--- src/rtl/pipe_pkg.sv ---
// Shared fetch-pipe types: opcode/width constants and the prefetch queue entry.
package pipe_pkg;
  localparam int IW = 8;
  localparam int AW = 8;
  localparam logic [1:0] OP_JUMP = 2'b11;

  typedef struct packed {
    logic [IW-1:0] instr;
    logic [AW-1:0] pc;
  } fifo_entry_t;

  function automatic logic is_jump(input logic [IW-1:0] instr);
    return instr[IW-1 -: 2] == OP_JUMP;
  endfunction
endpackage

--- src/rtl/fetch_fifo.sv ---
// DEPTH-entry circular queue with flush; head read combinationally from storage.
module fetch_fifo
  import pipe_pkg::*;
#(
  parameter int DEPTH = 4,
  localparam int PW = $clog2(DEPTH),
  localparam int CW = PW + 1
) (
  input  logic        clk_i,
  input  logic        reset_i,
  input  logic        push_i,
  input  fifo_entry_t push_dat_i,
  input  logic        pop_i,
  input  logic        flush_i,
  output logic        full_o,
  output logic        empty_o,
  output logic [CW-1:0] count_o,
  output fifo_entry_t head_o
);
  fifo_entry_t   mem_q [DEPTH];
  logic [PW-1:0] wr_ptr_q, rd_ptr_q;
  logic [CW-1:0] count_q;
  logic          push_ok, pop_ok;

  assign full_o  = (count_q == CW'(DEPTH));
  assign empty_o = (count_q == '0);
  assign count_o = count_q;
  assign head_o  = mem_q[rd_ptr_q];

  // A push into a full queue is legal only when the head leaves the same cycle.
  assign pop_ok  = pop_i && !empty_o;
  assign push_ok = push_i && (!full_o || pop_ok);

  always_ff @(posedge clk_i) begin
    if (reset_i || flush_i) begin
      wr_ptr_q <= '0;
      rd_ptr_q <= '0;
      count_q  <= '0;
    end else begin
      if (push_ok) wr_ptr_q <= wr_ptr_q + 1'b1;
      if (pop_ok)  rd_ptr_q <= rd_ptr_q + 1'b1;
      count_q <= count_q + CW'(push_ok) - CW'(pop_ok);
    end
  end

  always_ff @(posedge clk_i) begin
    if (push_ok) mem_q[wr_ptr_q] <= push_dat_i;
  end
endmodule

--- src/rtl/fetch_prefetch_queue.sv ---
// Sequential instruction prefetcher feeding a credit-checked queue, with redirect flush.
// Optional jump predecode on returned data is enabled by FETCH_JUMP_PREDECODE_EN.
module fetch_prefetch_queue
  import pipe_pkg::*;
#(
  parameter int            DEPTH    = 4,
  parameter logic [AW-1:0] RESET_PC = 8'h00
) (
  input  logic          clk,
  input  logic          reset,
  output logic          imem_en,
  output logic [AW-1:0] imem_addr,
  input  logic [IW-1:0] imem_rdata,
  output logic          out_valid,
  input  logic          out_ready,
  output logic [IW-1:0] out_instr,
  output logic [AW-1:0] out_pc,
  input  logic          redirect_valid,
  input  logic [AW-1:0] redirect_pc
);
  localparam int CW = $clog2(DEPTH) + 1;
  localparam logic [CW:0] DEPTH_W = (CW+1)'(DEPTH);

  logic [AW-1:0] fetch_pc_q, fetch_pc_d;
  logic          inflight_vld_q, inflight_epoch_q, epoch_q, epoch_d;
  logic [AW-1:0] inflight_addr_q;
  logic          accept, push, pop, issue, jump_take;
  logic          fifo_full, fifo_empty;
  logic [CW-1:0] fifo_count;
  logic [CW:0]   occ_after;
  fifo_entry_t   head, push_dat;

  assign pop       = out_valid && out_ready;
  assign accept    = inflight_vld_q && (inflight_epoch_q == epoch_q) && !reset && !redirect_valid;
  assign push      = accept && !fifo_full;
  assign push_dat  = '{instr: imem_rdata, pc: inflight_addr_q};
  assign epoch_d   = epoch_q ^ redirect_valid;

  // Credit: queued + in-flight, less the head leaving now, must leave room for one more.
  assign occ_after = {1'b0, fifo_count} + {{CW{1'b0}}, inflight_vld_q} - {{CW{1'b0}}, pop};
  assign issue     = !reset && !redirect_valid && (occ_after < DEPTH_W);

`ifdef FETCH_JUMP_PREDECODE_EN
  assign jump_take = accept && is_jump(imem_rdata);
`else
  assign jump_take = 1'b0;
`endif

  always_comb begin
    fetch_pc_d = fetch_pc_q;
    if (issue)          fetch_pc_d = fetch_pc_q + 1'b1;
    if (jump_take)      fetch_pc_d = {inflight_addr_q[AW-1 -: 2], imem_rdata[5:0]};
    if (redirect_valid) fetch_pc_d = redirect_pc;
  end

  always_ff @(posedge clk) begin
    if (reset) begin
      fetch_pc_q       <= RESET_PC;
      inflight_vld_q   <= 1'b0;
      inflight_addr_q  <= '0;
      inflight_epoch_q <= 1'b0;
      epoch_q          <= 1'b0;
    end else begin
      fetch_pc_q       <= fetch_pc_d;
      // A fetch issued alongside a taken jump is on the wrong path.
      inflight_vld_q   <= issue && !jump_take;
      inflight_addr_q  <= fetch_pc_q;
      inflight_epoch_q <= epoch_d;
      epoch_q          <= epoch_d;
    end
  end

  fetch_fifo #(.DEPTH(DEPTH)) u_fifo (
    .clk_i     (clk),
    .reset_i   (reset),
    .push_i    (push),
    .push_dat_i(push_dat),
    .pop_i     (pop),
    .flush_i   (redirect_valid),
    .full_o    (fifo_full),
    .empty_o   (fifo_empty),
    .count_o   (fifo_count),
    .head_o    (head)
  );

  assign imem_en   = issue;
  assign imem_addr = fetch_pc_q;
  assign out_valid = !fifo_empty && !reset;
  assign out_instr = out_valid ? head.instr : '0;
  assign out_pc    = out_valid ? head.pc    : '0;
endmodule

--- config.mk ---
export PLATFORM = asap7
export DESIGN_NAME = fetch_prefetch_queue
export DESIGN_NICKNAME = d
export VERILOG_FILES = /design/src/rtl/pipe_pkg.sv /design/src/rtl/fetch_fifo.sv /design/src/rtl/fetch_prefetch_queue.sv
export SDC_FILE = /design/constraint.sdc
export NUM_CORES = 1
export LEC_CHECK = 0
export ABC_AREA = 1
export BUFFER_PORTS_ARGS = -buffer_cell BUFx2_ASAP7_75t_R
export CAP_MARGIN = 40
export CORE_MARGIN = 1
export CORE_UTILIZATION = 53
export CORNER = BC
export CTS_BUF_LIST = BUFx4_ASAP7_75t_R BUFx8_ASAP7_75t_R BUFx16f_ASAP7_75t_R
export DETAILED_ROUTE_END_ITERATION = 12
export PLACE_DENSITY = 0.74
export SKIP_LAST_GASP = 1
export SYNTH_ARGS = -nofsm -noshare
export SYNTH_HDL_FRONTEND = slang
export SYNTH_HIERARCHICAL = 1
export SYNTH_MINIMUM_KEEP_SIZE = 0
export SYNTH_SLANG_ARGS = --single-unit
--- constraint.sdc ---
# times in ps, capacitances in fF
create_clock -name clk -period 556 [get_ports clk]
set_input_delay 111.2 -clock clk [delete_from_list [all_inputs] [get_ports clk]]
set_output_delay 111.2 -clock clk [all_outputs]
set_load 5 [all_outputs]
--- asap7_excerpts/config.mk ---
# From asap7/config.mk (excerpt)
# A value set with ?= is a default, which the design's own settings replace.
export DONT_USE_CELLS          = *x1p*_ASAP7* *xp*_ASAP7*
export DONT_USE_CELLS          += SDF* ICG*
export PLACE_DENSITY ?= 0.60
export MIN_ROUTING_LAYER       ?= M2
export MIN_CLK_ROUTING_LAYER   ?= M4
export MAX_ROUTING_LAYER       ?= M7
--- asap7_excerpts/tech.lef ---
# From asap7/lef/asap7_tech_1x_201209.lef (excerpt)
LAYER M2
  TYPE ROUTING ;
  DIRECTION HORIZONTAL ;
  WIDTH 0.018 ;
  PITCH 0.045 0.036 ;
END M2
LAYER M3
  TYPE ROUTING ;
  DIRECTION VERTICAL ;
  PITCH 0.036 ;
  WIDTH 0.018 ;
END M3
LAYER M4
  TYPE ROUTING ;
  DIRECTION HORIZONTAL ;
  PITCH 0.048 ;
  WIDTH 0.024 ;
END M4
LAYER M5
  TYPE ROUTING ;
  DIRECTION VERTICAL ;
  PITCH 0.048 ;
  WIDTH 0.024 ;
END M5
LAYER M6
  TYPE ROUTING ;
  DIRECTION HORIZONTAL ;
  PITCH 0.064 ;
  WIDTH 0.032 ;
END M6
LAYER M7
  TYPE ROUTING ;
  DIRECTION VERTICAL ;
  PITCH 0.064 ;
  WIDTH 0.032 ;
  TYPE ROUTING ;
  DIRECTION VERTICAL ;
END M7
# From asap7/lef/asap7sc7p5t_28_R_1x_220121a.lef (excerpt)
SITE asap7sc7p5t
  CLASS CORE ;
  SIZE 0.054 BY 0.270 ;
END asap7sc7p5t
--- asap7_excerpts/setRC.tcl ---
# From asap7/setRC.tcl (excerpt)
# kohm/um and fF/um, for estimates until the routed wires are extracted.
set_layer_rc -layer M2 -resistance 4.62311E-02 -capacitance 1.84542E-01
set_layer_rc -layer M3 -resistance 3.63251E-02 -capacitance 1.53955E-01
set_layer_rc -layer M4 -resistance 2.03083E-02 -capacitance 1.89434E-01
set_layer_rc -layer M5 -resistance 1.93005E-02 -capacitance 1.71593E-01
set_layer_rc -layer M6 -resistance 1.18619E-02 -capacitance 1.76146E-01
set_layer_rc -layer M7 -resistance 1.25311E-02 -capacitance 1.47030E-01
set_wire_rc -signal -resistance 3.23151E-02 -capacitance 1.73323E-01
set_wire_rc -clock -resistance 5.13971E-02 -capacitance 1.44549E-01
--- asap7_excerpts/cells.lib ---
/* Parts of the Liberty data used for synthesis and timing (excerpt, values as in the source).
   Cells: for some kinds of gate, the type with the most instances after synthesis of the first run.
   Some cells of the worst setup path after synthesis of the first run are included. Delay tables
   are given for some arcs of that path. Further tables are examples, with their first few index
   points only. All files have the units and conditions of the first. Other cells, attributes and
   tables are omitted. */
/* asap7/lib/NLDM/asap7sc7p5t_AO_RVT_FF_nldm_211120.lib.gz */
library (asap7sc7p5t_AO_RVT_FF_nldm_211120) {
  delay_model : table_lookup;
  capacitive_load_unit (1,ff);
  leakage_power_unit : "1pW";
  time_unit : "1ps";
  voltage_unit : "1V";
  input_threshold_pct_fall : 50;
  input_threshold_pct_rise : 50;
  nom_temperature : 0;
  nom_voltage : 0.77;
  output_threshold_pct_fall : 50;
  output_threshold_pct_rise : 50;
  slew_lower_threshold_pct_fall : 10;
  slew_lower_threshold_pct_rise : 10;
  slew_upper_threshold_pct_fall : 90;
  slew_upper_threshold_pct_rise : 90;
  operating_conditions (PVT_0P77V_0C) {
    process : 1;
    temperature : 0;
    voltage : 0.77;
  }
  cell (AO21x1_ASAP7_75t_R) {
    area : 0.08748;
    leakage_power () {
      value : 82.0151;
    }
    pin (Y) {
      direction : output;
      function : "(A1 * A2) + (B)";
    }
    pin (A1) {
      direction : input;
      capacitance : 0.620008;
      rise_capacitance : 0.620008;
      fall_capacitance : 0.611597;
    }
    pin (A2) {
      direction : input;
      capacitance : 0.634173;
      rise_capacitance : 0.634173;
      fall_capacitance : 0.634001;
    }
    pin (B) {
      direction : input;
      capacitance : 0.634463;
      rise_capacitance : 0.626818;
      fall_capacitance : 0.634463;
    }
  }
}
/* asap7/lib/NLDM/asap7sc7p5t_INVBUF_RVT_FF_nldm_220122.lib.gz */
library (asap7sc7p5t_INVBUF_RVT_FF_nldm_211120) {
  lu_table_template (delay_template_7x7_x1) {
    variable_1 : input_net_transition;
    variable_2 : total_output_net_capacitance;
  }
  cell (BUFx12f_ASAP7_75t_R) {
    area : 0.26244;
    pin (Y) {
      direction : output;
      function : "A";
      timing () {
        related_pin : "A";
        timing_sense : positive_unate;
        timing_type : combinational;
        cell_rise (delay_template_7x7_x1) {
          index_1 ("5, 10, 20, 40, 80, 160, 320");
          index_2 ("5.76, 11.52, 23.04, 46.08, 92.16, 184.32, 368.64");
          values ( \
            "11.7695, 13.6289, 16.8438, 22.693, 33.9706, 56.3319, 100.961", \
            "13.2901, 15.1454, 18.3575, 24.2125, 35.4957, 57.8589, 102.44", \
            "15.7783, 17.655, 20.8807, 26.7487, 38.0435, 60.4112, 105.031", \
            "19.1883, 21.0962, 24.3763, 30.2871, 41.639, 64.019, 108.627", \
            "23.5832, 25.5927, 28.9187, 34.8112, 46.1412, 68.6625, 113.301", \
            "29.0419, 31.2327, 34.75, 40.7354, 52.1633, 74.497, 118.995", \
            "35.1259, 37.5945, 41.4923, 47.8605, 59.261, 81.5759, 126.105" \
          );
        }
      }
    }
    pin (A) {
      direction : input;
      capacitance : 2.60175;
      rise_capacitance : 2.60175;
      fall_capacitance : 2.59691;
    }
  }
  cell (INVx2_ASAP7_75t_R) {
    area : 0.05832;
    pin (Y) {
      direction : output;
      function : "!A";
      timing () {
        related_pin : "A";
        timing_sense : negative_unate;
        timing_type : combinational;
        cell_rise (delay_template_7x7_x1) {
          index_1 ("5, 10, 20, 40, 80, 160, 320");
          index_2 ("1.44, 2.88, 5.76, 11.52, 23.04, 46.08, 92.16");
          values ( \
            "4.89116, 6.83512, 10.7036, 18.2808, 33.4802, 63.7118, 124.294", \
            "6.27745, 8.52927, 12.3304, 19.9639, 35.1223, 65.3697, 125.889", \
            "8.25895, 11.2629, 15.8389, 23.4689, 38.5453, 68.7406, 129.233", \
            "10.978, 14.9511, 21.1601, 30.3434, 45.7047, 75.9444, 136.188", \
            "14.7425, 20.1642, 28.4331, 40.8575, 59.4439, 89.9515, 150.031", \
            "20.3441, 27.3995, 38.5863, 55.3843, 80.322, 117.479, 178.268", \
            "28.7247, 38.2065, 52.6754, 75.2637, 109.333, 159.068, 234.122" \
          );
        }
      }
    }
    pin (A) {
      direction : input;
      capacitance : 1.32045;
      rise_capacitance : 1.31949;
      fall_capacitance : 1.32045;
    }
  }
}
/* asap7/lib/NLDM/asap7sc7p5t_OA_RVT_FF_nldm_211120.lib.gz */
library (asap7sc7p5t_OA_RVT_FF_nldm_211120) {
  cell (OA21x2_ASAP7_75t_R) {
    area : 0.10206;
    leakage_power () {
      value : 118.393;
    }
    pin (Y) {
      direction : output;
      function : "(A1 * B) + (A2 * B)";
    }
    pin (A1) {
      direction : input;
      capacitance : 0.618357;
      rise_capacitance : 0.61012;
      fall_capacitance : 0.618357;
    }
    pin (A2) {
      direction : input;
      capacitance : 0.64849;
      rise_capacitance : 0.64849;
      fall_capacitance : 0.648421;
    }
    pin (B) {
      direction : input;
      capacitance : 0.636321;
      rise_capacitance : 0.636321;
      fall_capacitance : 0.629252;
    }
  }
}
/* asap7/lib/NLDM/asap7sc7p5t_SIMPLE_RVT_FF_nldm_211120.lib.gz */
library (asap7sc7p5t_SIMPLE_RVT_FF_nldm_250407) {
  lu_table_template (delay_template_7x7) {
    variable_1 : input_net_transition;
    variable_2 : total_output_net_capacitance;
  }
  cell (NAND2x1_ASAP7_75t_R) {
    area : 0.08748;
    cell_leakage_power : 73.0228;
    leakage_power () {
      value : 73.0228;
    }
    pin (Y) {
      direction : output;
      function : "(!A) + (!B)";
      timing () {
        related_pin : "B";
        timing_sense : negative_unate;
        timing_type : combinational;
        cell_rise (delay_template_7x7) {
          index_1 ("5, 10, 20, 40, 80, 160, 320");
          index_2 ("0.72, 1.44, 2.88, 5.76, 11.52, 23.04, 46.08");
          values ( \
            "6.22961, 8.31209, 12.2772, 19.9626, 35.14, 65.3641, 125.764", \
            "7.80387, 9.91639, 13.8902, 21.6295, 36.8554, 67.1283, 127.512", \
            "10.0462, 12.84, 17.2648, 25.0184, 40.2995, 70.6058, 131.058", \
            "13.3297, 16.99, 22.7989, 31.8865, 47.2529, 77.6117, 138.115", \
            "18.2496, 23.0692, 30.6842, 42.7136, 61.0688, 91.7357, 152.261", \
            "25.8527, 32.0535, 42.1948, 58.0262, 82.2779, 119.461, 180.477", \
            "38.1517, 46.3585, 59.5284, 80.5217, 112.785, 161.697, 236.168" \
          );
        }
      }
    }
    pin (A) {
      direction : input;
      capacitance : 1.07898;
      rise_capacitance : 1.07898;
      fall_capacitance : 1.04531;
    }
    pin (B) {
      direction : input;
      capacitance : 1.08055;
      rise_capacitance : 1.07894;
      fall_capacitance : 1.08055;
    }
  }
}
/* asap7/lib/NLDM/asap7sc7p5t_SEQ_RVT_FF_nldm_220123.lib */
library (asap7sc7p5t_SEQ_RVT_FF_nldm_220123) {
  power_lut_template (passive_power_template_7x1) {
    variable_1 : input_transition_time;
  }
  cell (DFFHQNx1_ASAP7_75t_R) {
    area : 0.2916;
    leakage_power () {
      value : 150.698;
    }
    pin (QN) {
      direction : output;
      function : "IQN";
    }
    pin (CLK) {
      direction : input;
      capacitance : 0.52201;
      rise_capacitance : 0.517449;
      fall_capacitance : 0.52201;
      internal_power () {
        when : "(!D * !QN)";
        fall_power (passive_power_template_7x1) {
          index_1 ("5, 10");
          values ( \
            "0.729938, 0.724046" \
          );
        }
      }
    }
    pin (D) {
      direction : input;
      capacitance : 0.62135;
      rise_capacitance : 0.62135;
      fall_capacitance : 0.619256;
    }
    ff (IQN,IQNN) {
      clocked_on : "CLK";
      next_state : "!D";
    }
  }
}
# Word-level counts from Yosys, hierarchy flattened
# Memories as Yosys holds them, arrays and structs flattened. A register that Yosys moved wholly into a read port is not among the register bits.
# Index checks and enable logic that the tools add are counted.
dict set report totals {
  regBits 24
  mem_bits_rw 64
  input_bits 20
  output_inout_bits 26
  memories 1
}
dict set report classes {
  addsub 7
  n_lt_le_gt_ge 1
  eq_ne 1
  muxes 8
  reduce_logical 17
}
# name words width rd rd_clocked_by_memory_dff wr line
set memory_table {}
lappend memory_table {u_fifo.mem_q 4 16 1 1 1 fetch_fifo.sv:20} ;# fifo_entry_t mem_q [DEPTH];
# operator n
set op_table {}
lappend op_table {{$mux W8} 4}
lappend op_table {{$logic_and A1 B1 Y1} 9}
lappend op_table {{$add A8 B1 Y8 const B} 1}
lappend op_table {{$add A2 B1 Y2 const B} 2}
lappend op_table {{$add A3 B1 Y4} 1}
lappend op_table {{$logic_not A1 Y1} 4}
lappend op_table {{$lt A4 B3 Y1 const B} 1}
lappend op_table {{$mux W2} 2}
lappend op_table {{$sub A4 B1 Y4} 1}
lappend op_table {{$add A3 B1 Y3} 1}
lappend op_table {{$eq A3 B3 Y1 const B} 1}
lappend op_table {{$logic_not A3 Y1} 1}
lappend op_table {{$sub A3 B1 Y3} 1}
lappend op_table {{$logic_or A1 B1 Y1} 2}
lappend op_table {{$mux W1} 2}
lappend op_table {{$reduce_bool A2 Y1} 1}

# Logic depth before layout (Yosys ltp)
# Gate-level depths: netlist of the first run.
dict set report depth {
  ltp_word 9
  ltp_mapped 11
  ltp_nobuf 11
}

# By module
# The synthesis of the first run kept the hierarchy.
# mod instances cells_per_inst area_each_um2
set by_module_without_submodules {}
lappend by_module_without_submodules {fetch_fifo 1 355 47.633}
lappend by_module_without_submodules {fetch_prefetch_queue 1 134 15.426}

# Least setup slack after synthesis of the first run
# OpenSTA, ideal clock, no wires.
dict set report synth_timing {
  kind {input port to output port}
  start {input reset}
  end {output imem_en}
  arrival_ps 211.8
  required_time_ps 444.8
  setup_slack_ps 233.0
  path_stages 8
  path_buffers 1
  cell_sequence {BUFx12f > NOR2x2 > NAND2x2 > NOR2x2 > INVx2 > NAND2x2 > NAND2x1 > INVx2}
}
dict set report synth_between {
  elab_chain_len 6
}
# item line
set synth_rtl {}
lappend synth_rtl {{start, declared} fetch_prefetch_queue.sv:10} ;# input logic reset,
lappend synth_rtl {{$logic_not A1 Y1 *} {fetch_prefetch_queue.sv:41, fetch_prefetch_queue.sv:88}}
lappend synth_rtl {{$logic_and A1 B1 Y1} fetch_prefetch_queue.sv:88} ;# assign out_valid = !fifo_empty && !reset;
lappend synth_rtl {{$logic_and A1 B1 Y1} fetch_prefetch_queue.sv:33} ;# assign pop = out_valid && out_ready;
lappend synth_rtl {{$sub A4 B1 Y4} fetch_prefetch_queue.sv:40} ;# assign occ_after = {1'b0, fifo_count} + {{CW{1'b0}}, inflight_vld_q} - {{CW{1'b0}}, pop};
lappend synth_rtl {{$lt A4 B3 Y1} fetch_prefetch_queue.sv:41} ;# assign issue = !reset && !redirect_valid && (occ_after < DEPTH_W);
lappend synth_rtl {{$logic_and A1 B1 Y1 *} fetch_prefetch_queue.sv:41}
lappend synth_rtl {{end, declared} fetch_prefetch_queue.sv:11} ;# output logic imem_en,
# Mark *: on every way between the ends. The rest lies on a longest branch, timed or not.

# Worst setup path in the final report of the first run
# Same ends and word-level chain as after synthesis.

# The excerpt's cells in the synthesized netlist of the first run
# cell_type n area_um2
set synth_cells_by_type {}
lappend synth_cells_by_type {NAND2x1 94 8.223}
lappend synth_cells_by_type {DFFHQNx1 90 26.244}
lappend synth_cells_by_type {OA21x2 68 6.940}
lappend synth_cells_by_type {AO21x1 68 5.949}
lappend synth_cells_by_type {INVx2 2 0.117}
lappend synth_cells_by_type {BUFx12f 1 0.262}
lappend synth_cells_by_type {{other types (19)} 166 15.324}
lappend synth_cells_by_type {total 489 63.058}

# Cell delays on the worst setup path before layout of the first run
# OpenSTA, ideal clock, no wires.
dict set report synth_launch {
  kind {input port to output port}
  port_arrival_ps 111.2
}
# cell_type arc edges input_transition_ps fanout output_load_fF cell_delay_ps
set synth_arcs {}
lappend synth_arcs {BUFx12f {A to Y} {rise to rise} 0.0 10 11.27 12.0}
lappend synth_arcs {NOR2x2 {A to Y} {rise to fall} 10.2 9 6.68 14.9}
lappend synth_arcs {NAND2x2 {B to Y} {fall to rise} 22.5 1 2.04 11.8}
lappend synth_arcs {NOR2x2 {A to Y} {rise to fall} 13.1 2 2.41 10.5}
lappend synth_arcs {INVx2 {A to Y} {fall to rise} 11.7 1 2.10 7.7}
lappend synth_arcs {NAND2x2 {A to Y} {rise to fall} 9.3 2 2.17 7.2}
lappend synth_arcs {NAND2x1 {B to Y} {fall to rise} 11.7 3 3.08 15.0}
lappend synth_arcs {INVx2 {A to Y} {rise to fall} 24.9 6 10.74 21.5}
dict set report synth_path_end {
  arrival_ps 211.8
  required_time_ps 444.8
  setup_slack_ps 233.0
}

==> impl_metrics.py, run 1 <==
metrics = {
    "run_status": {
        "outcome": "finished clean",
    },
    "clock_tree": {
        "cts_max_path_buffers": 2,
        "cts_tree": "done",
        "postCtsSetupBuffers": 0,
        "root_buffer": "BUFx4_ASAP7_75t_R",
        "cts.clk_slew.worst_paths_ps": 19,
        "cts.sinks": 90,
        "cts_resized": 0,
        "h-tree-depth": 3,
        "postCtsHoldBufs": 0,
        "clkLatencyLatePin_ps": 48,
        "cts-buffers-inserted": 9,
    },
    "run": {
        "cap_violations": 0,
    },
    "timing": {
        "clock_skew_ps": 2.97,
        "grt_setup_unrepaired": "no",
        "worst_margin_slew_ps": 120,
        "slew_violations": 0,
        "fin_setup_tns_ps": 0,
        "max_freq_mhz": 2370,
        "fin_crit_period_ps": 422,
        "finalCritPeriodShare_pct": 75.9,
        "finalSetupViolCount": 0,
        "slew-limit-headroom_pct": 62.4,
        "timing.final.hold_violations": 0,
    },
    "global_route": {
        "grt_usage_pct": 7.60,
        "grt_overflow_total": 0,
        "grt_pass1_vias": 3774,
        "grt_first_pass_wirelength_um": 1660,
        "grt_max_degree": 34,
    },
    "power_and_ir_drop": {
        "power-per-cell-area_nw_per_um2": 7530,
        "max-vdd-ir-drop_mv": 4.58,
        "static-leakage-power_uw": 0.0443,
    },
    "worst_hold_path": {
        "hp-class": "reg -> reg",
        "worstHoldPathCells": 1,
        "hold-path-endpoint": "inflight_addr_q[6]$_SDFF_PP0_",
        "hold_path_startpoint": "imem_addr[6]$_SDFFE_PP0P_",
    },
    "floorplan": {
        "initial_core_util_pct": 53.8,
        "dieHeight_um": 12.9,
        "dieArea_um2": 167,
        "floorplan.rows": 40,
        "core_region_area_um2": 117,
        "io_pins": 46,
        "die_w_um": 12.9,
    },
    "route": {
        "drt-wirelength-per-cell_um": 1.61,
        "drt-vias-per-instance": 6.37,
        "drt-pass1-iter-count": 3,
        "antenna_left": 0,
        "drc": 0,
        "number_of_design_rule_violations_left_by_the_first_detailed_router_iteration": 60,
        "wirelength_um": 978,
        "num_vias": 3864,
    },
    "cells_and_area": {
        "fillers": 658,
        "synthToLayoutAreaGrowth_pct": 8.35,
        "design.final.nets": 543,
        "post-route-util_pct": 58.3,
        "layout-drive-gt1-share_pct": 33.2,
        "antenna-diode-count": 0,
    },
    "synth": {
        "most_instantiated_library_cell_after_synthesis": "NAND2x1_ASAP7_75t_R",
        "synth_cell_type_count": 25,
        "synth.avg_cell_area_um2": 0.129,
        "postSynthCellCount": 489,
        "synth-seq-cells": 90,
        "yosysTopAreaCell": "DFFHQNx1_ASAP7_75t_R",
        "seq_area_frac_synth_pct": 41.6,
        "syn-num-nets": 510,
        "ys_top_cells_by_count": "NAND2x1_ASAP7_75t_R, DFFHQNx1_ASAP7_75t_R, AO21x1_ASAP7_75t_R, OA21x2_ASAP7_75t_R, INVx1_ASAP7_75t_R",
        "asyncSetResetFlopFracSynth_pct": 0,
        "synthTopCellsByArea": "DFFHQNx1_ASAP7_75t_R, NAND2x1_ASAP7_75t_R, OA21x2_ASAP7_75t_R, AO21x1_ASAP7_75t_R, NOR2x1_ASAP7_75t_R",
        "synth_top_area_share_pct": 41.6,
        "synth-warning-count": 33,
        "cell_area_after_technology_mapping_um2": 63.1,
        "ys.flop_type": "DFFHQNx1_ASAP7_75t_R",
    },
    "worst_setup_path": {
        "critical_path_class": "in -> out",
        "worst_setup_path_end_kind": "primary output",
        "worst_path_required_ps": 445,
        "ff2ff_setup_slack_ps": 263,
        "rr_startpoint": "u_fifo/count_o[1]$_SDFF_PP0_",
        "setup.worst_path.start_class": "input port",
        "rr_worst_depth": 8,
        "reg2reg_to": "u_fifo/mem_q[1][6]$_DFFE_PP_",
        "path_max_fanout": 20,
        "timing.critical_path.arrival_ps": 311,
    },
    "placement": {
        "hpwlAfterDp_um": 642,
        "place_congestion": 0.521,
        "port-buffer-count": 45,
    },
}
==> cell families (layout without fill, tap and decap cells) <==
kind of cell    Yosys count  count (layout)  share of synthesized area (%)
flops                    90              90                           41.6
fa+ha+maj                 1               1                          0.324
simple gates            163             163                           24.0
compound gates          162             162                           25.3
buf+inv                  67             105                           7.21
xor+xnor                  6               6                           1.53
==> sequential cells by signal, indices dropped and copies added (netlist names), named ones only <==
| register | cells |
|---|---|
| u_fifo/mem_q | 64 |
| u_fifo/wr_ptr_q | 2 |
| inflight_addr_q | 8 |
| u_fifo/count_o | 3 |
| inflight_vld_q | 1 |
| imem_addr | 8 |
| u_fifo/rd_ptr_q | 2 |
==> cell usage in the layout (no fill, tap or decap) <==
| master | count |
|---|---|
| NOR2x2_ASAP7_75t_R | 3 |
| AND2x2_ASAP7_75t_R | 25 |
| OAI21x1_ASAP7_75t_R | 7 |
| NAND2x1_ASAP7_75t_R | 94 |
| NOR3x1_ASAP7_75t_R | 1 |
| INVx1_ASAP7_75t_R | 39 |
| BUFx12f_ASAP7_75t_R | 1 |
| OA21x2_ASAP7_75t_R | 68 |
| NOR2x1_ASAP7_75t_R | 26 |
| DFFHQNx1_ASAP7_75t_R | 90 |
| INVx3_ASAP7_75t_R | 2 |
| NAND2x2_ASAP7_75t_R | 7 |
| AO21x1_ASAP7_75t_R | 68 |
| BUFx4_ASAP7_75t_R | 11 |
| AND4x1_ASAP7_75t_R | 2 |
| BUFx3_ASAP7_75t_R | 1 |
| AND3x1_ASAP7_75t_R | 2 |
| XNOR2x2_ASAP7_75t_R | 1 |
| XOR2x2_ASAP7_75t_R | 5 |
| FAx1_ASAP7_75t_R | 1 |
| AOI21x1_ASAP7_75t_R | 18 |
| AO22x1_ASAP7_75t_R | 1 |
| NAND3x1_ASAP7_75t_R | 3 |
| INVx2_ASAP7_75t_R | 4 |
| BUFx16f_ASAP7_75t_R | 2 |
| BUFx2_ASAP7_75t_R | 45 |
==> worst max path at each step <==
| stage | startpoint | end | slack (ps) | cells after the start |
|---|---|---|---|---|
| final | reset | imem_en | 134 | 9 |
| after CTS | reset | imem_en | 135 | 9 |
| after global routing | reset | imem_en | 127 | 9 |
| after detailed placement | reset | imem_en | 135 | 9 |
| after floorplan | reset | imem_en | 233 | 8 |
| after global placement | reset | imem_en | 136 | 9 |
==> critical path: stages <==
cell and delay, ps:
BUFx2_ASAP7_75t_R 40, NOR2x2_ASAP7_75t_R 46, NAND2x2_ASAP7_75t_R 18, NOR2x2_ASAP7_75t_R 13
INVx2_ASAP7_75t_R 8, NAND2x2_ASAP7_75t_R 8, NAND2x1_ASAP7_75t_R 16, INVx2_ASAP7_75t_R 17
BUFx2_ASAP7_75t_R 24
==> power breakdown <==
group / switching, uW / internal (uW) / leakage (uW) / total, uW
clock: 82.5 / 81.4 / 0.00160 / 164
combinational: 34.0 / 42.2 / 0.0302 / 76.2
sequential: 10.3 / 264 / 0.0125 / 274
total: 127 / 388 / 0.0443 / 515
==> area by class of cell <==
class,count,area (um^2),area share (%)
tap,80,2.33,3.41
inverter,42,1.90,2.77
clock buffer,13,1.76,2.58
sequential,90,26.2,38.4
clock inverter,3,0.190,0.277
multi-input combinational,332,32.3,47.2
timing repair buffer,47,3.63,5.31
==> through the flow <==
step	area (um^2)	total power, uW	instances	worst slack [ps]	hold slack (ps)
6_report	68.3	515	607	134	34.9
3_5_place_dp	66.1	360	590	135	37.2
2_1_floorplan	63.1	351	489	233	36.0
3_3_place_gp	66.1	360	590	136	37.0
4_1_cts	68.1	517	606	135	35.2
5_1_grt	68.3	527	607	127	36.8
==> routing by layer <==
layer  global-route usage [%]  wire, um  vias to the layer above
M1                          -         -                     1640
M2                       16.5       415                     2071
M3                       15.6       481                      130
M4                       3.34        63                       23
M5                       1.61        17                        0
M6                          0         0                        0
M7                          0         0                        -
No activity file was read; power rests on OpenSTA's default activity.
==> inputs of run 2 (changes only) <==
--- a/config.mk
+++ b/config.mk
@@ -13,7 +13,7 @@
 export CORNER = BC
 export CTS_BUF_LIST = BUFx4_ASAP7_75t_R BUFx8_ASAP7_75t_R BUFx16f_ASAP7_75t_R
 export DETAILED_ROUTE_END_ITERATION = 12
-export PLACE_DENSITY = 0.74
+export PLACE_DENSITY = 0.77
 export SKIP_LAST_GASP = 1
 export SYNTH_ARGS = -nofsm -noshare
 export SYNTH_HDL_FRONTEND = slang
==> constraint.sdc (replaced) <==
# times in ps, capacitances in fF
create_clock -name clk -period 360 [get_ports clk]
set_input_delay 72 -clock clk [delete_from_list [all_inputs] [get_ports clk]]
set_output_delay 72 -clock clk [all_outputs]
set_load 5 [all_outputs]
==> run 2 against run 1 <==
Net effect: clock power grew 41%; critical endpoint unchanged; sequential share of layout area is essentially flat; global-route usage shrank 0.16 points; first-iteration DRC count shrank 43%; critical path type is now reg -> out; register-to-register slack lost 190 ps; power grew 50%; combinational power grew 55%.
==> impl_metrics.py, run 2 (synthesis gave the netlist of run 1 again) <==
metrics = {
    "timing": {
        "slew_violations": 0,
        "fin_crit_period_ps": 333,
        "grt_setup_unrepaired": "no",
        "clock_skew_ps": 3.25,
        "max_freq_mhz": 3000,
        "post-route-worst-setup-slack_ps": 26.7,
        "slew-limit-headroom_pct": 61.3,
        "worst_margin_slew_ps": 124,
        "finalSetupViolCount": 0,
        "timing.final.hold_violations": 0,
        "finalCritPeriodShare_pct": 92.6,
        "fin_setup_tns_ps": 0,
    },
    "cells_and_area": {
        "leading_cell_types_in_the_layout_fill_and_taps_excluded": "NAND2x1_ASAP7_75t_R, DFFHQNx1_ASAP7_75t_R, OA21x2_ASAP7_75t_R, AO21x1_ASAP7_75t_R, BUFx2_ASAP7_75t_R",
        "number_of_flip_flops_under_the_largest_register_name": 64,
        "final-seq-area_um2": 26.3,
        "fillers": 635,
        "layout-drive-gt1-share_pct": 33.8,
        "multi_input_comb_area_um2": 32.3,
        "most_frequent_standard_cell_in_the_layout_excluding_fill_and_tap_cells": "NAND2x1_ASAP7_75t_R",
        "final-instance-count-excl-fill": 610,
        "synthToLayoutAreaGrowth_pct": 8.44,
        "regMostFlops": "u_fifo/mem_q",
        "antenna-diode-count": 0,
        "design.final.nets": 546,
    },
    "global_route": {
        "grt_first_pass_wirelength_um": 1640,
        "grt_usage_pct": 7.44,
        "grt_overflow_total": 0,
        "grt_pass1_vias": 3668,
        "grt_max_degree": 34,
    },
    "clock_tree": {
        "root_buffer": "BUFx4_ASAP7_75t_R",
        "cts.sinks": 90,
        "cts_max_path_buffers": 2,
        "clkLatencyLatePin_ps": 48,
        "cts.clk_slew.worst_paths_ps": 20,
        "cts_tree": "done",
        "h-tree-depth": 3,
        "cts-buffers-inserted": 9,
    },
    "worst_setup_path": {
        "critical_path_class": "reg -> out",
        "crit_chain": "INVx1, NOR2x1, NOR3x1, OAI21x1, NAND2x2, NAND2x1, INVx2, BUFx2",
        "path_max_fanout": 6,
        "worst_path_required_ps": 288,
        "setup.worst_path.start_class": "flop",
        "critPathTopFamily": "simple AND/OR/NAND/NOR gates",
        "timing.critical_path.arrival_ps": 261,
        "worst_setup_path_end_kind": "primary output",
        "slowest_stage": "DFFHQNx1_ASAP7_75t_R",
        "cp_slowest_stage_delay_ps": 51,
        "buffers_inverters_on_critical_path": 3,
        "ff2ff_setup_slack_ps": 69,
    },
    "route": {
        "detailroute.wirelength.m3_um": 467,
        "detail_route.wirelength.m2_um": 405,
        "number_of_design_rule_violations_left_by_the_first_detailed_router_iteration": 34,
        "amount_of_wire_on_m4_after_detailed_routing_um": 78,
        "drt-wirelength-per-cell_um": 1.61,
        "drt-pass1-iter-count": 2,
        "drt-vias-per-instance": 6.42,
        "top_layer_reached_by_signal_wires": "M5",
        "antenna_left": 0,
        "drc": 0,
        "num_vias": 3915,
        "wirelength_um": 980,
    },
    "power_and_ir_drop": {
        "combPwrFrac_pct": 15.3,
        "clk_pwr_share_pct": 29.9,
        "power_switching_share_pct": 25.5,
        "p_sw_uw": 197,
        "power-per-cell-area_nw_per_um2": 11300,
        "power_frac_seq_pct": 54.8,
        "max-vdd-ir-drop_mv": 5.82,
        "static-leakage-power_uw": 0.0444,
        "power.internal_uw": 576,
    },
    "placement": {
        "place_congestion": 0.514,
        "place_ws_ps": 33.1,
        "port-buffer-count": 45,
        "place_inst": 592,
        "hpwlAfterDp_um": 640,
    },
    "floorplan": {
        "initial_core_util_pct": 53.8,
        "dieHeight_um": 12.9,
        "io_pins": 46,
        "floorplan.rows": 40,
        "dieArea_um2": 167,
        "die_w_um": 12.9,
        "core_region_area_um2": 117,
    },
    "worst_hold_path": {
        "hp-class": "reg -> reg",
    },
    "run_status": {
        "outcome": "finished clean",
    },
    "run": {
        "cap_violations": 0,
    },
}
-- run 2: cell count changes in the layout (fill, tap and decap cells not counted), sizes merged --
| cell | before | now |
|---|---|---|
| BUF | 60 | 62 |
| INV | 45 | 46 |
-- run 2: what timing repair did --
action / in CTS / in global routing
hold buffers: 0 / 0
hold endpoints to repair: 0 / 0
setup buffers: 0 / 1
resized for setup: 0 / 1
setup endpoints to repair: 0 / 1
-- run 2: worst paths after layout --
kind	cells after the start	endpoint	startpoint
max	8	imem_en	u_fifo/count_o[2]$_SDFF_PP0_
min	1	inflight_addr_q[6]$_SDFF_PP0_	imem_addr[6]$_SDFFE_PP0P_
max reg2reg	8	u_fifo/mem_q[0][15]$_DFFE_PP_	u_fifo/count_o[1]$_SDFF_PP0_
min reg2reg	1	inflight_addr_q[6]$_SDFF_PP0_	imem_addr[6]$_SDFFE_PP0P_
-- run 2: final cells by class --
| cell class | instances | share of cell area (%) |
|---|---|---|
| flip-flops and latches | 90 | 38.4 |
| repair buffers | 50 | 5.69 |
| multi-input cells | 332 | 47.2 |
| well taps | 80 | 3.41 |
| clock buffers | 12 | 2.11 |
| inverters | 42 | 2.77 |
| clock inverters | 4 | 0.426 |
-- run 2: worst register-to-register path: stages (launching register included) --
cell and delay, ps:
DFFHQNx2_ASAP7_75t_R 58, NAND2x2_ASAP7_75t_R 23, NOR2x1_ASAP7_75t_R 20, NOR3x1_ASAP7_75t_R 25, INVx1_ASAP7_75t_R 13, AOI21x1_ASAP7_75t_R 37
NAND2x2_ASAP7_75t_R 51, NAND2x1_ASAP7_75t_R 38, OA21x2_ASAP7_75t_R 18
-- run 2: routing by layer --
layer,vias to the layer above,track usage (%)
M7,-,0
M1,1646,-
M4,30,2.81
M2,2078,17.3
M6,0,0
M5,0,2.29
M3,161,14.1
-- run 2: power by group through the flow --
stage / Sequential [uW] / Combinational (uW) / Clock (uW)
after floorplan: 438 / 105 / 0
after global placement: 439 / 117 / 0
after detailed placement: 439 / 118 / 0
after CTS: 424 / 119 / 234
after global routing: 425 / 124 / 244
final: 424 / 118 / 231
-- run 2: metrics by stage --
stage | util (%) | power (uW) | instance area [um^2] | hold slack (ps)
final | 58.3 | 773 | 68.4 | 36.8
after detailed placement | 56.5 | 557 | 66.3 | 37.3
after floorplan | - | 542 | 63.1 | 36.0
after CTS | 58.0 | 777 | 68.0 | 37.4
after global placement | 56.5 | 556 | 66.3 | 37.0
after global routing | 58.3 | 793 | 68.4 | 37.2
==> inputs of run 3 (changes only) <==
--- a/config.mk
+++ b/config.mk
@@ -5,7 +5,6 @@
 export SDC_FILE = /design/constraint.sdc
 export NUM_CORES = 1
 export LEC_CHECK = 0
-export ABC_AREA = 1
 export BUFFER_PORTS_ARGS = -buffer_cell BUFx2_ASAP7_75t_R
 export CAP_MARGIN = 40
 export CORE_MARGIN = 1
==> run 3 against run 2 <==
Net effect: die area grew 3.4%; synthesized area increased by 4.1%; combinational power fell by 4%; clock-buffer cell count stayed put.
==> impl_metrics.py, run 3 <==
metrics = {
    "clock_tree": {
        "h-tree-depth": 3,
        "cts_tree": "done",
        "cts.clk_slew.worst_paths_ps": 20,
        "postCtsSetupBuffers": 0,
        "cts.sinks": 90,
        "cts-buffers-inserted": 9,
        "clkLatencyLatePin_ps": 48,
        "root_buffer": "BUFx4_ASAP7_75t_R",
        "cts_max_path_buffers": 2,
    },
    "cells_and_area": {
        "regMostFlops": "u_fifo/mem_q",
        "synthToLayoutAreaGrowth_pct": 8.44,
        "most_frequent_standard_cell_in_the_layout_excluding_fill_and_tap_cells": "DFFHQNx1_ASAP7_75t_R",
        "final-instance-count-excl-fill": 657,
        "final-seq-area_um2": 26.3,
        "design.final.nets": 593,
        "fillers": 625,
        "layout-drive-gt1-share_pct": 34.0,
        "antenna-diode-count": 0,
        "layout.cell_area.non_filler_um2": 71.2,
        "number_of_flip_flops_under_the_largest_register_name": 64,
        "multi_input_comb_area_um2": 33.0,
        "leading_cell_types_in_the_layout_fill_and_taps_excluded": "DFFHQNx1_ASAP7_75t_R, INVx1_ASAP7_75t_R, NAND2x1_ASAP7_75t_R",
    },
    "floorplan": {
        "core_region_area_um2": 120,
        "die_w_um": 13.1,
        "dieArea_um2": 172,
        "floorplan.rows": 40,
        "io_pins": 46,
        "dieHeight_um": 13.1,
        "initial_core_util_pct": 54.9,
    },
    "route": {
        "drc": 0,
        "antenna_left": 0,
        "wirelength_um": 1090,
        "drt-vias-per-instance": 6.66,
        "num_vias": 4374,
        "number_of_design_rule_violations_left_by_the_first_detailed_router_iteration": 66,
        "drt-wirelength-per-cell_um": 1.65,
        "drt-pass1-iter-count": 3,
    },
    "synth": {
        "synth-seq-cells": 90,
        "ys_top_cells_by_count": "DFFHQNx1_ASAP7_75t_R, INVx1_ASAP7_75t_R, NAND2x1_ASAP7_75t_R",
        "synth_top_area_share_pct": 40.0,
        "synth.avg_cell_area_um2": 0.121,
        "synthTopCellsByArea": "DFFHQNx1_ASAP7_75t_R, OA21x2_ASAP7_75t_R, NAND2x1_ASAP7_75t_R, AO21x1_ASAP7_75t_R, INVx1_ASAP7_75t_R",
        "ys.flop_type": "DFFHQNx1_ASAP7_75t_R",
        "yosysTopAreaCell": "DFFHQNx1_ASAP7_75t_R",
        "synth_cell_type_count": 34,
        "seq_area_frac_synth_pct": 40.0,
        "synth-warning-count": 33,
        "most_instantiated_library_cell_after_synthesis": "DFFHQNx1_ASAP7_75t_R",
        "postSynthCellCount": 541,
        "syn-num-nets": 562,
        "cell_area_after_technology_mapping_um2": 65.6,
        "asyncSetResetFlopFracSynth_pct": 0,
    },
    "placement": {
        "hpwlAfterDp_um": 729,
        "area_of_placed_instances_um2": 69.4,
        "port-buffer-count": 45,
        "place_congestion": 0.527,
        "place_inst": 641,
    },
    "worst_setup_path": {
        "worst_path_required_ps": 288,
        "worst_setup_path_end_kind": "primary output",
        "setup.worst_path.start_class": "flop",
        "cp_slowest_stage_delay_ps": 58,
        "path_max_fanout": 18,
        "timing.critical_path.arrival_ps": 277,
        "critical_path_class": "reg -> out",
        "slowest_stage": "DFFHQNx2_ASAP7_75t_R",
        "ff2ff_setup_slack_ps": 78,
        "critPathTopFamily": "simple AND/OR/NAND/NOR gates",
        "buffers_inverters_on_critical_path": 3,
        "crit_chain": "AND3x1, NOR2x2, BUFx3, AND2x4, AOI221x1, NAND2x1, INVx1, BUFx2",
    },
    "timing": {
        "finalCritPeriodShare_pct": 96.9,
        "clock_skew_ps": 3.28,
        "worst_margin_slew_ps": 121,
        "grt_setup_unrepaired": "no",
        "slew-limit-headroom_pct": 62.3,
        "timing.final.hold_violations": 0,
        "finalSetupViolCount": 0,
        "slew_violations": 0,
        "fin_crit_period_ps": 349,
        "max_freq_mhz": 2870,
        "fin_setup_tns_ps": 0,
    },
    "global_route": {
        "grt_first_pass_wirelength_um": 1840,
        "grt_usage_pct": 7.81,
        "grt_pass1_vias": 4109,
        "grt_overflow_total": 0,
        "grt_max_degree": 65,
    },
    "power_and_ir_drop": {
        "clk_pwr_share_pct": 30.2,
        "power_frac_seq_pct": 55.3,
        "power_switching_share_pct": 25.3,
        "max-vdd-ir-drop_mv": 4.81,
        "power-per-cell-area_nw_per_um2": 11000,
        "power.internal_uw": 583,
        "combPwrFrac_pct": 14.4,
        "p_sw_uw": 198,
        "static-leakage-power_uw": 0.0453,
    },
    "run_status": {
        "outcome": "finished clean",
    },
    "run": {
        "cap_violations": 0,
    },
    "worst_hold_path": {
        "hp-class": "in -> reg",
    },
}
## run 3: cell families after synthesis
logic type / share of synthesized area (%)
compound gates: 22.8
xor+xnor: 1.47
fa+ha+maj: 0.311
buf+inv: 9.73
flops: 40.0
simple gates: 25.7
## run 3: tightest hold or removal path, cell delays in order
cell and delay, ps:
BUFx2_ASAP7_75t_R 11, OAI21x1_ASAP7_75t_R 8, AOI221x1_ASAP7_75t_R 9
## run 3: final cells by class
class / count / area share [%]
inverter: 83 / 5.12
timing repair buffer: 54 / 5.80
sequential: 90 / 36.9
clock inverter: 4 / 0.369
clock buffer: 12 / 2.13
multi-input combinational: 334 / 46.4
tap: 80 / 3.28
## run 3: repair_timing
item,in CTS,in global routing
setup endpoints to repair,0,1
hold buffers,0,0
resized for setup,0,2
## run 3: path summary, 6_finish.rpt
path	start	to	cells past startpoint
worst max-delay path	u_fifo/count_o[1]$_SDFF_PP0_	imem_en	8
worst min-delay path	redirect_pc[1]	imem_addr[1]$_SDFFE_PP0P_	3
worst max register to register	u_fifo/count_o[2]$_SDFF_PP0_	u_fifo/mem_q[1][3]$_DFFE_PP_	9
worst min register to register	imem_addr[4]$_SDFFE_PP0P_	inflight_addr_q[4]$_SDFF_PP0_	1
## run 3: routing by layer
| metal | wire (um) | share of wire (%) | global-route usage, % |
|---|---|---|---|
| M7 | 0 | 0 | 0 |
| M6 | 0 | 0 | 0 |
| M5 | 25 | 2.3 | 2.45 |
| M4 | 87 | 8.0 | 2.06 |
| M3 | 511 | 47 | 15.0 |
| M2 | 462 | 43 | 18.6 |
## run 3: power by group through the flow
stage / sequential, uW / combinational, uW / clock (uW)
6_report: 432 / 113 / 236
3_3_place_gp: 446 / 111 / 0
5_1_grt: 433 / 119 / 249
4_1_cts: 432 / 113 / 239
2_1_floorplan: 442 / 99.8 / 0
3_5_place_dp: 446 / 112 / 0
## run 3: metrics by stage
| stage | power [uW] | setup WS, ps | util, % | hold slack [ps] |
|---|---|---|---|---|
| 6_report | 780 | 11.1 | 59.5 | 39.4 |
| 5_1_grt | 801 | 0.868 | 59.5 | 38.5 |
| 4_1_cts | 784 | 1.70 | 59.5 | 38.7 |
| 3_5_place_dp | 558 | 52.5 | 58.0 | 43.0 |
| 3_3_place_gp | 557 | 56.0 | 58.0 | 43.3 |
| 2_1_floorplan | 542 | 82.4 | - | 39.9 |
